## src/rtl/led_blink_sequencer_if.sv

```systemverilog
`default_nettype none
// ============================================================================
//  Module      : led_blink_sequencer_if
//  Description : Command channel between the host/CSR logic and the LED
//                blink sequencer (valid/ready handshake plus command fields).
//  Revision    : 1.0 - initial release
// ============================================================================
interface led_blink_sequencer_if #(
    parameter int CNT_W = 16,
    parameter int REP_W = 8
);
    logic             cmd_valid;
    logic             cmd_ready;
    logic [CNT_W-1:0] cmd_on_time;
    logic [CNT_W-1:0] cmd_off_time;
    logic [REP_W-1:0] cmd_repeat;

    // Command producer side (host / CSR block)
    modport master (
        output cmd_valid,
        input  cmd_ready,
        output cmd_on_time,
        output cmd_off_time,
        output cmd_repeat
    );

    // Command consumer side (the sequencer)
    modport slave (
        input  cmd_valid,
        output cmd_ready,
        input  cmd_on_time,
        input  cmd_off_time,
        input  cmd_repeat
    );
endinterface
`default_nettype wire

```

## src/rtl/led_blink_sequencer.sv

```systemverilog
`default_nettype none
// ============================================================================
//  Module      : led_blink_sequencer
//  Description : Queues blink commands (on-time, off-time, repeat count) in a
//                small FIFO and plays them back-to-back on the board LED
//                through ON/OFF phases. Abort flushes everything.
//  Revision    : 1.0 - initial release
// ============================================================================
module led_blink_sequencer #(
    parameter int CNT_W      = 16,
    parameter int REP_W      = 8,
    parameter int FIFO_DEPTH = 4
) (
    input  wire logic                        clk,
    input  wire logic                        reset,
    led_blink_sequencer_if.slave             cmd_if,
    input  wire logic                        abort_i,
    output logic                             led_o,
    output logic                             busy_o,
    output logic                             done_o,
    output logic [$clog2(FIFO_DEPTH):0]      fifo_count_o
);

    localparam int AW = $clog2(FIFO_DEPTH);
    localparam int CW = AW + 1;

    typedef enum logic [1:0] {
        S_IDLE = 2'd0,
        S_ON   = 2'd1,
        S_OFF  = 2'd2
    } state_t;

    // ------------------------------------------------------------------
    // Command FIFO
    // ------------------------------------------------------------------
    logic [CNT_W-1:0] mem_on_q  [FIFO_DEPTH];
    logic [CNT_W-1:0] mem_off_q [FIFO_DEPTH];
    logic [REP_W-1:0] mem_rep_q [FIFO_DEPTH];

    logic [AW-1:0]    wr_ptr_q;
    logic [AW-1:0]    rd_ptr_q;
    logic [CW-1:0]    count_q;

    logic             w_full;
    logic             w_empty;
    logic             w_push;
    logic             w_pop;

    logic [CNT_W-1:0] w_head_on;
    logic [CNT_W-1:0] w_head_off;
    logic [REP_W-1:0] w_head_rep;

    // ------------------------------------------------------------------
    // Sequencer state
    // ------------------------------------------------------------------
    state_t           state_q,  state_d;
    logic [CNT_W-1:0] timer_q,  timer_d;
    logic [REP_W-1:0] period_q, period_d;
    logic [CNT_W-1:0] on_q,     on_d;
    logic [CNT_W-1:0] off_q,    off_d;
    logic [REP_W-1:0] rep_q,    rep_d;
    logic             led_q,    led_d;
    logic             done_q,   done_d;

    logic             w_last_period;

    assign w_full   = (count_q == CW'(FIFO_DEPTH));
    assign w_empty  = (count_q == '0);

    // Abort blocks acceptance in its own cycle so the offered command is dropped
    assign cmd_if.cmd_ready = !w_full && !abort_i;
    assign w_push   = cmd_if.cmd_valid && cmd_if.cmd_ready;
    assign w_pop    = (state_q == S_IDLE) && !w_empty && !abort_i;

    assign w_head_on  = mem_on_q[rd_ptr_q];
    assign w_head_off = mem_off_q[rd_ptr_q];
    // A repeat of 0 runs a single period
    assign w_head_rep = (mem_rep_q[rd_ptr_q] == '0) ? REP_W'(1) : mem_rep_q[rd_ptr_q];

    // rep_q is always >= 1 and period_q < rep_q, so the increment cannot wrap
    assign w_last_period = ((period_q + REP_W'(1)) >= rep_q);

    // Storage write; contents need no reset because count gates every read
    always_ff @(posedge clk) begin
        if (w_push) begin
            mem_on_q[wr_ptr_q]  <= cmd_if.cmd_on_time;
            mem_off_q[wr_ptr_q] <= cmd_if.cmd_off_time;
            mem_rep_q[wr_ptr_q] <= cmd_if.cmd_repeat;
        end
    end

    // FIFO pointers and occupancy, flushed by abort
    always_ff @(posedge clk or posedge reset) begin
        if (reset) begin
            wr_ptr_q <= '0;
            rd_ptr_q <= '0;
            count_q  <= '0;
        end else if (abort_i) begin
            wr_ptr_q <= '0;
            rd_ptr_q <= '0;
            count_q  <= '0;
        end else begin
            if (w_push) begin
                wr_ptr_q <= wr_ptr_q + AW'(1);
            end
            if (w_pop) begin
                rd_ptr_q <= rd_ptr_q + AW'(1);
            end
            case ({w_push, w_pop})
                2'b10:   count_q <= count_q + CW'(1);
                2'b01:   count_q <= count_q - CW'(1);
                default: count_q <= count_q;
            endcase
        end
    end

    // Sequencer registers, including registered LED and done outputs
    always_ff @(posedge clk or posedge reset) begin
        if (reset) begin
            state_q  <= S_IDLE;
            timer_q  <= '0;
            period_q <= '0;
            on_q     <= '0;
            off_q    <= '0;
            rep_q    <= '0;
            led_q    <= 1'b0;
            done_q   <= 1'b0;
        end else begin
            state_q  <= state_d;
            timer_q  <= timer_d;
            period_q <= period_d;
            on_q     <= on_d;
            off_q    <= off_d;
            rep_q    <= rep_d;
            led_q    <= led_d;
            done_q   <= done_d;
        end
    end

    // Next-state logic: phase timing, period counting and command pop
    always_comb begin
        state_d  = state_q;
        timer_d  = timer_q;
        period_d = period_q;
        on_d     = on_q;
        off_d    = off_q;
        rep_d    = rep_q;
        done_d   = 1'b0;

        unique case (state_q)
            S_IDLE: begin
                if (w_pop) begin
                    on_d     = w_head_on;
                    off_d    = w_head_off;
                    rep_d    = w_head_rep;
                    timer_d  = '0;
                    period_d = '0;
                    if (w_head_on != '0) begin
                        state_d = S_ON;
                    end else if (w_head_off != '0) begin
                        state_d = S_OFF;
                    end else begin
                        // Empty command: consumed with no LED activity
                        done_d = 1'b1;
                    end
                end
            end

            S_ON: begin
                // on_q is non-zero here, so on_q-1 never wraps
                if (timer_q == (on_q - CNT_W'(1))) begin
                    timer_d = '0;
                    if (off_q != '0) begin
                        state_d = S_OFF;
                    end else if (w_last_period) begin
                        state_d  = S_IDLE;
                        period_d = '0;
                        done_d   = 1'b1;
                    end else begin
                        period_d = period_q + REP_W'(1);
                        state_d  = S_ON;
                    end
                end else begin
                    timer_d = timer_q + CNT_W'(1);
                end
            end

            S_OFF: begin
                if (timer_q == (off_q - CNT_W'(1))) begin
                    timer_d = '0;
                    if (w_last_period) begin
                        state_d  = S_IDLE;
                        period_d = '0;
                        done_d   = 1'b1;
                    end else begin
                        period_d = period_q + REP_W'(1);
                        state_d  = (on_q != '0) ? S_ON : S_OFF;
                    end
                end else begin
                    timer_d = timer_q + CNT_W'(1);
                end
            end

            default: begin
                state_d = S_IDLE;
            end
        endcase

        // Abort wins over everything but reset and suppresses done
        if (abort_i) begin
            state_d  = S_IDLE;
            timer_d  = '0;
            period_d = '0;
            done_d   = 1'b0;
        end
    end

    // LED follows the next state so the output itself is a flop
    assign led_d        = (state_d == S_ON);

    assign led_o        = led_q;
    assign busy_o       = (state_q != S_IDLE);
    assign done_o       = done_q;
    assign fifo_count_o = count_q;

endmodule
`default_nettype wire

```

## src/flat_wrapper.sv

```systemverilog
// flat-port wrapper written by rule: the top's interface ports become plain ports
module led_blink_sequencer_flat 
#(
    parameter int CNT_W      = 16,
    parameter int REP_W      = 8,
    parameter int FIFO_DEPTH = 4
)
  (clk, reset, abort_i, led_o, busy_o, done_o, fifo_count_o, cmd_if_cmd_valid, cmd_if_cmd_ready, cmd_if_cmd_on_time, cmd_if_cmd_off_time, cmd_if_cmd_repeat);
  led_blink_sequencer_if #(.CNT_W(CNT_W), .REP_W(REP_W)) cmd_if_i ();
  input  wire logic clk;
  input  wire logic reset;
  input  wire logic abort_i;
  output logic led_o;
  output logic busy_o;
  output logic done_o;
  output logic [$clog2(FIFO_DEPTH):0] fifo_count_o;
  input wire logic [$bits(cmd_if_i.cmd_valid)-1:0] cmd_if_cmd_valid;
  output wire logic [$bits(cmd_if_i.cmd_ready)-1:0] cmd_if_cmd_ready;
  input wire logic [$bits(cmd_if_i.cmd_on_time)-1:0] cmd_if_cmd_on_time;
  input wire logic [$bits(cmd_if_i.cmd_off_time)-1:0] cmd_if_cmd_off_time;
  input wire logic [$bits(cmd_if_i.cmd_repeat)-1:0] cmd_if_cmd_repeat;
  assign cmd_if_i.cmd_valid = cmd_if_cmd_valid;
  assign cmd_if_cmd_ready = cmd_if_i.cmd_ready;
  assign cmd_if_i.cmd_on_time = cmd_if_cmd_on_time;
  assign cmd_if_i.cmd_off_time = cmd_if_cmd_off_time;
  assign cmd_if_i.cmd_repeat = cmd_if_cmd_repeat;
  led_blink_sequencer #(.CNT_W(CNT_W), .REP_W(REP_W), .FIFO_DEPTH(FIFO_DEPTH)) u_core (.clk(clk), .reset(reset), .cmd_if(cmd_if_i), .abort_i(abort_i), .led_o(led_o), .busy_o(busy_o), .done_o(done_o), .fifo_count_o(fifo_count_o));
endmodule
```

## config.mk

```make
export PLATFORM = asap7
export DESIGN_NAME = led_blink_sequencer_flat
export DESIGN_NICKNAME = d
export VERILOG_FILES = /design/src/rtl/led_blink_sequencer_if.sv /design/src/rtl/led_blink_sequencer.sv /design/src/flat_wrapper.sv
export SDC_FILE = /design/constraint.sdc
export NUM_CORES = 1
export LEC_CHECK = 0
export BUFFER_PORTS_ARGS = -buffer_cell BUFx2_ASAP7_75t_R
export CELL_PAD_IN_SITES_DETAIL_PLACEMENT = 2
export CELL_PAD_IN_SITES_GLOBAL_PLACEMENT = 2
export CORE_AREA = 1 1 26.8 20.6
export CORNER = TC
export CTS_CLUSTER_DIAMETER = 25
export DETAILED_ROUTE_END_ITERATION = 7
export DIE_AREA = 0 0 27.8 21.6
export PLACE_DENSITY_LB_ADDON = 0.1
export RECOVER_POWER = 50
export REMOVE_ABC_BUFFERS = 1
export SLEW_MARGIN = 20
export SYNTH_ARGS = -nofsm -noshare
export SYNTH_HDL_FRONTEND = slang
export SYNTH_SLANG_ARGS = --single-unit
```

## constraint.sdc

```tcl
# times in ps, capacitances in fF
create_clock -name clk -period 430 [get_ports clk]
set_input_delay 43 -clock clk [delete_from_list [all_inputs] [get_ports clk]]
set_output_delay 43 -clock clk [all_outputs]
set_load 5 [all_outputs]
```

==> metrics.txt, run 1 <==
final non-filler cell total=1852; 1st-iter DRT viols=213; Req. time, crit path=507 ps; Slew HR=16.44%; M3 Usage GRT=17.03%; grt ovf=0; outcome=finished clean; critical path arrival=498 ps; Die Span Y=21.60 um; Final ANT Viol Nets=0; sequential area share after synthesis=39.82%; crit path kind=flip-flop to flip-flop; vias per inst=7.154; syn_area_per_cell=0.1293 um2; CTS HTree Levels=1; Max-Cap Viols=0; worst slew pin tran=267.4 ps; proportion of layout cells with a drive suffix above 1=29.26%; io pins=51; VDD IR max=0.003719 V; first-pass iteration count of the detailed router=4; clk sink count=234; cells after synthesis=1451; clk slew on worst S/H paths=16 ps; M2 usage=22.29%; leakage=167.1 nW; drc violations=0; Crit. End Element=flip-flop; vias post-DR=13249; setup TNS=0 ps; top-area cell type share of the netlist area=24.87%; Critical Path Source Type=flip-flop; Bufs on Longest Clock Path=3; Yosys top cell by area=DFFHQNx1; fill count=3182; first-pass GRT wire length=6.710 mm; Pwr per Cell Area=13510 nW/um2; Core ar.=500.7 um2; Slew Limit Fails=0; diodes inserted=0; IO buf count=50; effective utilization at floorplan=37.47%; HP Class=input port to flip-flop; Period Utilization, post-route=97.86%; FMAX=2376 MHz; largest net degree at the start of global routing=61; Worst-Skew Late Latency=86 ps; synth top area cells=DFFHQNx1 25%, DFFASRHQNx1 15%, AO21x1 10%; M4 Use GR=1.276%; Die ar.=600.5 um2; vias in the first global route=12877; reg-to-reg slack, setup=9 ps; gr usage total=8.585%; fin util=42.36%; Hold Violations, Final=0; CTS tree=built; count of cell types in the netlist=45; Die Wd=27.80 um; Netlist Area Pre-Place=187.6 um2; RePlAce Congestion=0.5609; fin crit period=420.8 ps; yosys warns=1; Num CTS Buffers=15; Yosys reg bits=234; site row count=72; Placed Cells incl. Taps=1732; Post-Route WL=4.263 mm; WL per Instance=2.302 um; GRT busiest layer=M2; # nets final=1706; Worst Skew=7.938 ps; Finish-stage setup viols=0; DP HPWL=2.947 mm; Clock Root Buffer=BUFx8; Max FO, Critical Path=7; Syn-to-layout area delta=13.06%; worst hold slack=3.632 ps
## placed cells by master, fill, tap and decap left out, types with 47 or more instances in the layout
master	n
BUFx2	146
OA211x2	70
NAND2x1	97
TIEHIx1	74
DFFASRHQNx1	74
DFFHQNx1	160
BUFx3	57
INVx1	148
AO21x1	224
NOR2x1	201
OA21x2	47
## worst max-delay path, stage by stage (launching register included)
cell         delay [ps]
DFFASRHQNx1          79
AND5x1               51
AND5x1               49
XNOR2x2              40
AO21x1               22
OR5x1                55
AO22x2               44
BUFx3                25
AND4x1               17
AO221x1              30
## stage by stage
stage	total power, mW	area [um2]	worst slack [ps]
after global routing	2.982	212.1	-1.844
after CTS	2.879	211.9	1.524
after global placement	2.349	199.3	8.202
final	2.867	212.1	9.208
after detailed placement	2.361	199.3	0.6228
after floorplan	2.166	183.1	-424.2
## synthesized netlist by cell type, drive strengths merged
library cell / n
OA31: 1
DFFASRHQN: 74
AOI221: 2
INV: 148
XOR2: 16
AO211: 6
OA21: 47
OAI21: 8
OR3: 39
AOI211: 2
AO33: 1
AND5: 8
AO221: 10
AND2: 33
AO31: 2
TIEHI: 1
NAND3: 7
OA33: 1
AOI21: 5
OR5: 10
AND4: 29
XNOR2: 48
OA211: 70
NAND2: 97
BUF: 95
NOR3: 3
NOR2: 201
AO21: 225
OA22: 1
AND3: 40
DFFHQN: 160
OR2: 9
OR4: 25
AO32: 15
AO22: 10
AOI22: 2
## layout make-up
type                       count  area [um2]  share of cell area, %
multi-input combinational    974       99.04                  46.69
sequential                   234       74.71                  35.22
timing repair buffer         215       17.42                  8.214
inverter                     148       6.474                  3.052
clock buffer                  22       5.336                  2.516
tap                          181       5.278                  2.488
tie                           74       3.237                  1.526
clock inverter                 4      0.6269                 0.2956
## registers in the layout, indices dropped and copies added (netlist names)
signal               cells
u_core.period_q          8
u_core.fifo_count_o      3
u_core.rd_ptr_q          2
u_core.rep_q             8
u_core.state_q           2
u_core.mem_off_q        64
u_core.done_o            1
u_core.timer_q          16
u_core.on_q             16
u_core.wr_ptr_q          2
u_core.off_q            16
u_core.mem_on_q         64
u_core.mem_rep_q        32
## layer usage
layer	vias to the layer above	wire length (um)
M1	5277	-
M2	7551	2026
M3	364	1971
M4	57	184
M5	0	80
M6	0	0
M7	-	0
## path summary, 6_finish.rpt
kind | endpoint | depth (start not counted) | from
min in group asynchronous | u_core.period_q[6]$_DFFE_PP0P_ | 4 | reset
min reg2reg | u_core.mem_rep_q[3][2]$_DFFE_PP_ | 2 | u_core.mem_rep_q[3][2]$_DFFE_PP_
max reg2reg | u_core.timer_q[1]$_DFFE_PP0P_ | 9 | u_core.on_q[8]$_DFFE_PP0P_
min | u_core.fifo_count_o[2]$_DFFE_PP0P_ | 3 | abort_i
max | u_core.timer_q[1]$_DFFE_PP0P_ | 9 | u_core.on_q[8]$_DFFE_PP0P_
max in group asynchronous | u_core.wr_ptr_q[1]$_DFFE_PP0P_ | 5 | reset
## repair_timing
action | 4_1_cts | 5_1_grt
setup buffers | 5 | 3
endpoints found under the hold margin | 189 | 2
pin swaps | 2 | 5
hold buffers | 84 | 1
resized for setup | 0 | 8
gates cloned | 0 | 1
endpoints found under the setup margin | 12 | 17
## report_power, final
part / internal (mW) / switching (mW)
Combinational: 0.663 / 0.553
Sequential: 0.963 / 0.186
Clock: 0.263 / 0.239
Total: 1.89 / 0.978
## logic make-up (layout without fill, tap and decap cells)
logic type	Yosys count	count (layout)	synth area share, %
AO/OA/AOI/OAI	408	409	22.58
XOR/XNOR	64	64	5.486
buffers and inverters	243	389	7.561
flip-flops	234	234	39.82
other	1	74	0.02331
AND/OR/NAND/NOR	501	501	24.53
Power figures use the tool's default switching activity.
==> run 2: changes to the inputs <==
CELL_PAD_IN_SITES_DETAIL_PLACEMENT = 1   (was 2)
MAX_ROUTING_LAYER = M5   (was not set)
SLEW_MARGIN = not set   (was 20)
==> run 2 against run 1 <==
Net effect:
- cell count shrank 0.22%
- design area is essentially flat
- sequential power is essentially flat
- total power grew 1.2%
- hold slack lost 0.085 ps
==> metrics.txt, run 2 (same netlist as run 1, synthesis figures left out) <==
outcome=finished clean; CTS HTree Levels=1 (unchanged); CTS tree=built; final instance area=212.3 um2 (about the same); vias post-DR=13131 (-0.89%); Num CTS Buffers=15 (unchanged); Critical Path Source Type=flip-flop; worst slew pin tran=264.2 ps (-3.231 ps); RePlAce Congestion=0.6266 (+12%); IO buf count=50 (unchanged); dpl cell area=199.5 um2 (about the same); Core ar.=500.7 um2 (unchanged); Place WS=-1.184 ps (-1.807 ps); Die ar.=600.5 um2 (unchanged); Worst-Skew Late Latency=87 ps (about the same); grt ovf=0 (unchanged); Bufs on Longest Clock Path=3 (unchanged); Final ANT Viol Nets=0 (unchanged); first-pass iteration count of the detailed router=4 (unchanged); highest-count cells in the layout ignoring fill and taps=224 x AO21x1, 201 x NOR2x1, 160 x DFFHQNx1; site row count=72 (unchanged); Finish-stage setup viols=0 (unchanged); biggest regs=u_core.mem_off_q (64), u_core.mem_on_q (64), u_core.mem_rep_q (32); FMAX=2365 MHz (-0.48%); proportion of layout cells with a drive suffix above 1=28.91% (-0.35 points); Pwr per Cell Area=13670 nW/um2 (+1.1%); vias per inst=7.106 (-0.68%); 1st-iter DRT viols=366 (+72%); Slew Limit Fails=0 (unchanged); Period Utilization, post-route=98.33% (+0.47 points); io pins=51 (unchanged); VDD IR max=0.003462 V (-6.9%); diodes inserted=0 (unchanged); Slowest cell on crit path=DFFASRHQNx1; Worst Skew=9.120 ps (+1.183 ps); gr usage total=10.75% (+2.2 points); effective utilization at floorplan=37.47% (unchanged); Syn-to-layout area delta=13.13% (about the same); Crit. End Element=flip-flop; clk sink count=234 (unchanged); Max stage delay on crit path=68 ps (-11 ps); clk slew on worst S/H paths=18 ps (about the same); Post-Route WL=4.155 mm (-2.5%); critical path arrival=486 ps (-11 ps); Seq. cell area=74.71 um2 (unchanged); Req. time, crit path=494 ps (-13 ps); area of the multi-input gates=99.11 um2 (about the same); commonest non-fill, non-tap cell in the layout=AO21x1; Max-Cap Viols=0 (unchanged); Slew HR=17.45% (+1.0 points); HP Class=input port to flip-flop; crit path kind=flip-flop to flip-flop; Die Wd=27.80 um (unchanged); Final WS setup=7.181 ps (-2.027 ps); Hold Violations, Final=0 (unchanged); # nets final=1703 (-0.18%); RSZ-0062 raised after global routing=yes; Die Span Y=21.60 um (unchanged); WL per Instance=2.248 um (-2.3%); Clock Root Buffer=BUFx8; first-pass GRT wire length=6.439 mm (-4.0%); leakage=167.8 nW (+0.45%); DP HPWL=2.830 mm (-4.0%); vias in the first global route=12437 (-3.4%); Max FO, Critical Path=7 (unchanged); fin crit period=422.8 ps (+2.027 ps); largest net degree at the start of global routing=61 (unchanged); CP Cell Sequence=AND4x2 > XNOR2x2 > OR3x1 > AO32x1 > OR5x1 > AND2x4 > OAI21x1 > BUFx6f > AO211x2; fill count=3191 (+0.28%); drc violations=0 (unchanged)
==> run 2: changes by cell type in the layout (fill, tap and decap cells not counted), moves of 2 or more <==
| cell | previous run | this run |
|---|---|---|
| BUFx8 | 5 | 3 |
| AND4x2 | 5 | 3 |
| BUFx24 | 0 | 3 |
| AND4x1 | 24 | 27 |
| BUFx3 | 57 | 55 |
| INVx5 | 0 | 2 |
| INVx3 | 1 | 3 |
| BUFx4f | 2 | 0 |
==> run 2: repair_timing <==
action                                 4_1_cts  5_1_grt
hold buffers                                82        1
gates cloned                                 0        2
resized for setup                            3        0
setup endpoints to repair                   14       18
pin swaps                                    1        5
setup buffers                                2        6
endpoints found under the hold margin      189        3
==> run 2: cell type report <==
class	count	area share [%]
clock buffer	19	2.713
clock inverter	6	0.2679
inverter	148	3.050
multi-input combinational	975	46.70
sequential	234	35.20
tap	181	2.487
tie	74	1.525
timing repair buffer	211	8.064
==> run 2: routing by layer <==
metal / GRT usage [%] / vias to the layer above / routed length, um
M1: - / 5273 / -
M2: 21.60 / 7506 / 2022
M3: 16.19 / 291 / 1899
M4: 1.270 / 61 / 159
M5: 1.080 / 0 / 73
M6: - / 0 / 0
M7: - / - / 0
==> run 2: through the flow <==
step	cells	utilization [%]	power, mW	TNS (ps)	hold WS, ps
after floorplan	1429	-	2.166	-34346	37.61
after global placement	1730	39.84	2.352	0	71.73
after detailed placement	1730	39.84	2.358	-3.596	71.70
after CTS	1839	42.39	2.915	0	0.09481
after global routing	1848	42.39	3.013	-0.8114	0.7727
final	1848	42.39	2.901	0	3.547
==> run 2: critical path: cells and delay by family (launching register included) <==
kind,cells,cell delay (ps)
AOI/OAI and AO/OA,3,79
xor gates and xnor gates,1,40
buffers and inverters,1,25
and+or+nand+nor,4,183
DFF,1,68
==> run 2: worst paths after layout <==
| check | start | endpoint | slack, ps | cells past startpoint |
|---|---|---|---|---|
| max | u_core.off_q[0]$_DFFE_PP0P_ | u_core.period_q[7]$_DFFE_PP0P_ | 7 | 9 |
| min | cmd_if_cmd_off_time[13] | u_core.mem_off_q[0][13]$_DFFE_PP_ | 4 | 3 |
| max reg2reg | u_core.off_q[0]$_DFFE_PP0P_ | u_core.period_q[7]$_DFFE_PP0P_ | 7 | 9 |
| min reg2reg | u_core.mem_off_q[0][5]$_DFFE_PP_ | u_core.mem_off_q[0][5]$_DFFE_PP_ | 72 | 2 |
| max in group asynchronous | reset | u_core.on_q[5]$_DFFE_PP0P_ | 176 | 5 |
| min in group asynchronous | reset | u_core.period_q[6]$_DFFE_PP0P_ | 56 | 4 |
==> run 2: power by group <==
part           switching [mW]  internal (mW)
Combinational           0.547          0.662
Sequential              0.188          0.963
Clock                   0.246          0.295
Total                   0.981           1.92
==> run 3: changes to the inputs <==
--- a/config.mk
+++ b/config.mk
@@ -8,2 +8,3 @@
 export BUFFER_PORTS_ARGS = -buffer_cell BUFx2_ASAP7_75t_R
+export CAP_MARGIN = 15
 export CELL_PAD_IN_SITES_DETAIL_PLACEMENT = 1
@@ -17,3 +18,2 @@
 export PLACE_DENSITY_LB_ADDON = 0.1
-export RECOVER_POWER = 50
 export REMOVE_ABC_BUFFERS = 1
--- a/constraint.sdc
+++ b/constraint.sdc
@@ -4,2 +4,2 @@
 set_output_delay 43 -clock clk [all_outputs]
-set_load 5 [all_outputs]
+set_load 1 [all_outputs]
==> run 3 against run 2 <==
Net effect:
- sequential power is essentially flat
- setup slack lost 1.0 ps
- routed wire length is essentially flat
- clock skew grew 0.59 ps
- sequential cell count is the same
- largest power group unchanged
- clock power is essentially flat
- maximum frequency shrank 0.24%
- combinational power is essentially flat
- via count shrank 0.26%
- register-to-register slack is essentially flat
==> metrics.txt, run 3 (same netlist as run 1, synthesis figures left out) <==
switching power=0.9753 mW (-0.53%); HP Class=input port to flip-flop; RePlAce Congestion=0.6266 (unchanged); first-pass iteration count of the detailed router=4 (unchanged); Worst Skew=9.714 ps (+0.5938 ps); Die Wd=27.80 um (unchanged); DR WL M3=1.897 mm (-0.11%); first-pass GRT wire length=6.439 mm (unchanged); diodes inserted=0 (unchanged); Crit Reg-Reg Startpoint=u_core.off_q[0]$_DFFE_PP0P_; drc violations=0 (unchanged); worst r2r path cells=9 (unchanged); final instance area=213.1 um2 (+0.38%); 1st-iter DRT viols=362 (-1.1%); biggest regs=u_core.mem_off_q (64), u_core.mem_on_q (64), u_core.mem_rep_q (32); combinational power share=41.6% (about the same); Critical Path Source Type=flip-flop; Num CTS Buffers=15 (unchanged); Slew HR=53.85% (+36 points); Core ar.=500.7 um2 (unchanged); worst path bufs/invs=1 (unchanged); VDD IR max=0.003474 V (+0.34%); Max stage delay on crit path=68 ps (about the same); # nets final=1703 (unchanged); fin crit period=423.8 ps (+1.006 ps); Slowest cell on crit path=DFFASRHQNx1; worst hold slack=4.035 ps (+0.4879 ps); vias per inst=7.087 (-0.26%); io pins=51 (unchanged); crit path kind=flip-flop to flip-flop; Place WS=-1.184 ps (unchanged); wire length on M2=2.028 mm (+0.30%); Setup crit start=u_core.off_q[0]$_DFFE_PP0P_; Syn-to-layout area delta=13.57%; Final WS setup=6.175 ps (-1.006 ps); reg-to-reg slack, setup=6 ps (about the same); Finish-stage setup viols=0 (unchanged); DP HPWL=2.830 mm (unchanged); Pwr per Cell Area=13590 nW/um2 (-0.54%); Routed M4 length=154 um (-3.1%); site row count=72 (unchanged); clk sink count=234 (unchanged); Crit. End Element=flip-flop; dpl cell area=199.5 um2 (unchanged); Placed Cells incl. Taps=1730 (unchanged); Hold Violations, Final=0 (unchanged); worst flop-to-flop path endpoint=u_core.period_q[1]$_DFFE_PP0P_; grt ovf=0 (unchanged); gr usage total=10.75% (unchanged); Pint=1.921 mW (about the same); largest net degree at the start of global routing=61 (unchanged); Bufs on Longest Clock Path=3 (unchanged); effective utilization at floorplan=37.47% (unchanged); RSZ-0062 raised after global routing=yes; leakage=170.3 nW (+1.5%); worst slew pin tran=147.7 ps (-116.5 ps); highest-count cells in the layout ignoring fill and taps=224 x AO21x1, 201 x NOR2x1, 160 x DFFHQNx1; final non-filler cell total=1848 (unchanged); outcome=finished clean; proportion of layout cells with a drive suffix above 1=28.97% (+0.060 points); Clock Root Buffer=BUFx8; commonest non-fill, non-tap cell in the layout=AO21x1; CTS tree=built; Req. time, crit path=493 ps (about the same); Critical Path Stages=9 (unchanged); clk slew on worst S/H paths=17 ps (about the same); fin util=42.55% (+0.16 points); critical path arrival=486 ps (about the same); Hold Path Origin=cmd_if_cmd_off_time[13]; Slew Limit Fails=0 (unchanged); CP Cell Sequence=AND4x2 > XNOR2x2 > OR3x1 > AO32x1 > OR5x1 > AND2x4 > OAI21x1 > BUFx3 > AO211x2; Worst-Skew Late Latency=87 ps (about the same); CTS HTree Levels=1 (unchanged); FMAX=2359 MHz (-0.24%); Die Span Y=21.60 um (unchanged); kind of cell adding the most delay to the critical path=simple AND/OR/NAND/NOR gates; hold path depth=3 (unchanged); Max FO, Critical Path=7 (unchanged); Period Utilization, post-route=98.56% (+0.23 points); vias post-DR=13097 (-0.26%); part of the power in registers=39.8% (about the same); switching part of the total=33.67% (-0.13 points); Final ANT Viol Nets=0 (unchanged); WL per Instance=2.248 um (about the same); clock network power share=18.7% (about the same); Max-Cap Viols=0 (unchanged); capture point of the worst path=u_core.period_q[1]$_DFFE_PP0P_; Die ar.=600.5 um2 (unchanged); IO buf count=50 (unchanged); vias in the first global route=12437 (unchanged); Post-Route WL=4.154 mm (about the same)
run 3: changes by cell type in the layout (fill, tap and decap cells not counted):
cell,before,now
BUFx10,1,2
BUFx2,145,134
BUFx3,55,56
BUFx6f,11,20
INVx1,148,147
INVx2,0,1
run 3: worst min path at each step:
stage	endpoint
finish	u_core.mem_off_q[0][13]$_DFFE_PP_
CTS	u_core.mem_off_q[2][11]$_DFFE_PP_
global placement	u_core.mem_off_q[0][5]$_DFFE_PP_
global route	u_core.mem_off_q[1][13]$_DFFE_PP_
detailed placement	u_core.mem_off_q[0][3]$_DFFE_PP_
floorplan	u_core.fifo_count_o[2]$_DFFE_PP0P_
run 3: what timing repair did:
| action | in CTS | in global routing |
|---|---|---|
| hold endpoints to repair | 189 | 3 |
| setup endpoints to repair | 14 | 18 |
| gates cloned | 0 | 2 |
| hold buffers | 82 | 1 |
| pin swaps | 1 | 5 |
| resized for setup | 3 | 0 |
| setup buffers | 2 | 6 |
run 3: cell type report:
cell class / count / area [um2]
tie: 74 / 3.237
clock inverter: 6 / 0.5686
multi-input combinational: 975 / 99.11
clock buffer: 19 / 5.759
timing repair buffer: 211 / 17.92
inverter: 148 / 6.488
sequential: 234 / 74.71
tap: 181 / 5.278
fill: 3185 / 287.7
run 3: tightest hold or removal path, stage by stage:
cell	delay, ps
BUFx2	15
BUFx2	21
AO21x1	22
run 3: routing by layer:
metal  track usage (%)  part of all wire (%)  vias to the layer above
M3               16.19                    46                      304
M1                   -                     -                     5273
M2               21.60                    49                     7459
M4               1.270                   3.7                       61
M7                   -                     0                        -
M5               1.080                   1.8                        0
M6                   -                     0                        0
run 3: through the flow:
stage / setup TNS (ps) / power (mW)
detailed placement: -3.596 / 2.352
finish: 0 / 2.896
CTS: 0 / 2.909
global route: -0.8114 / 3.008
global placement: 0 / 2.346
floorplan: -26882 / 2.160
run 3: power by group through the flow:
stage | registers (mW) | logic [mW] | clock network (mW)
after floorplan | 1.21 | 0.950 | 0
after global placement | 1.17 | 1.18 | 0
after detailed placement | 1.17 | 1.18 | 0
after CTS | 1.15 | 1.20 | 0.553
after global routing | 1.17 | 1.27 | 0.570
final | 1.15 | 1.20 | 0.541
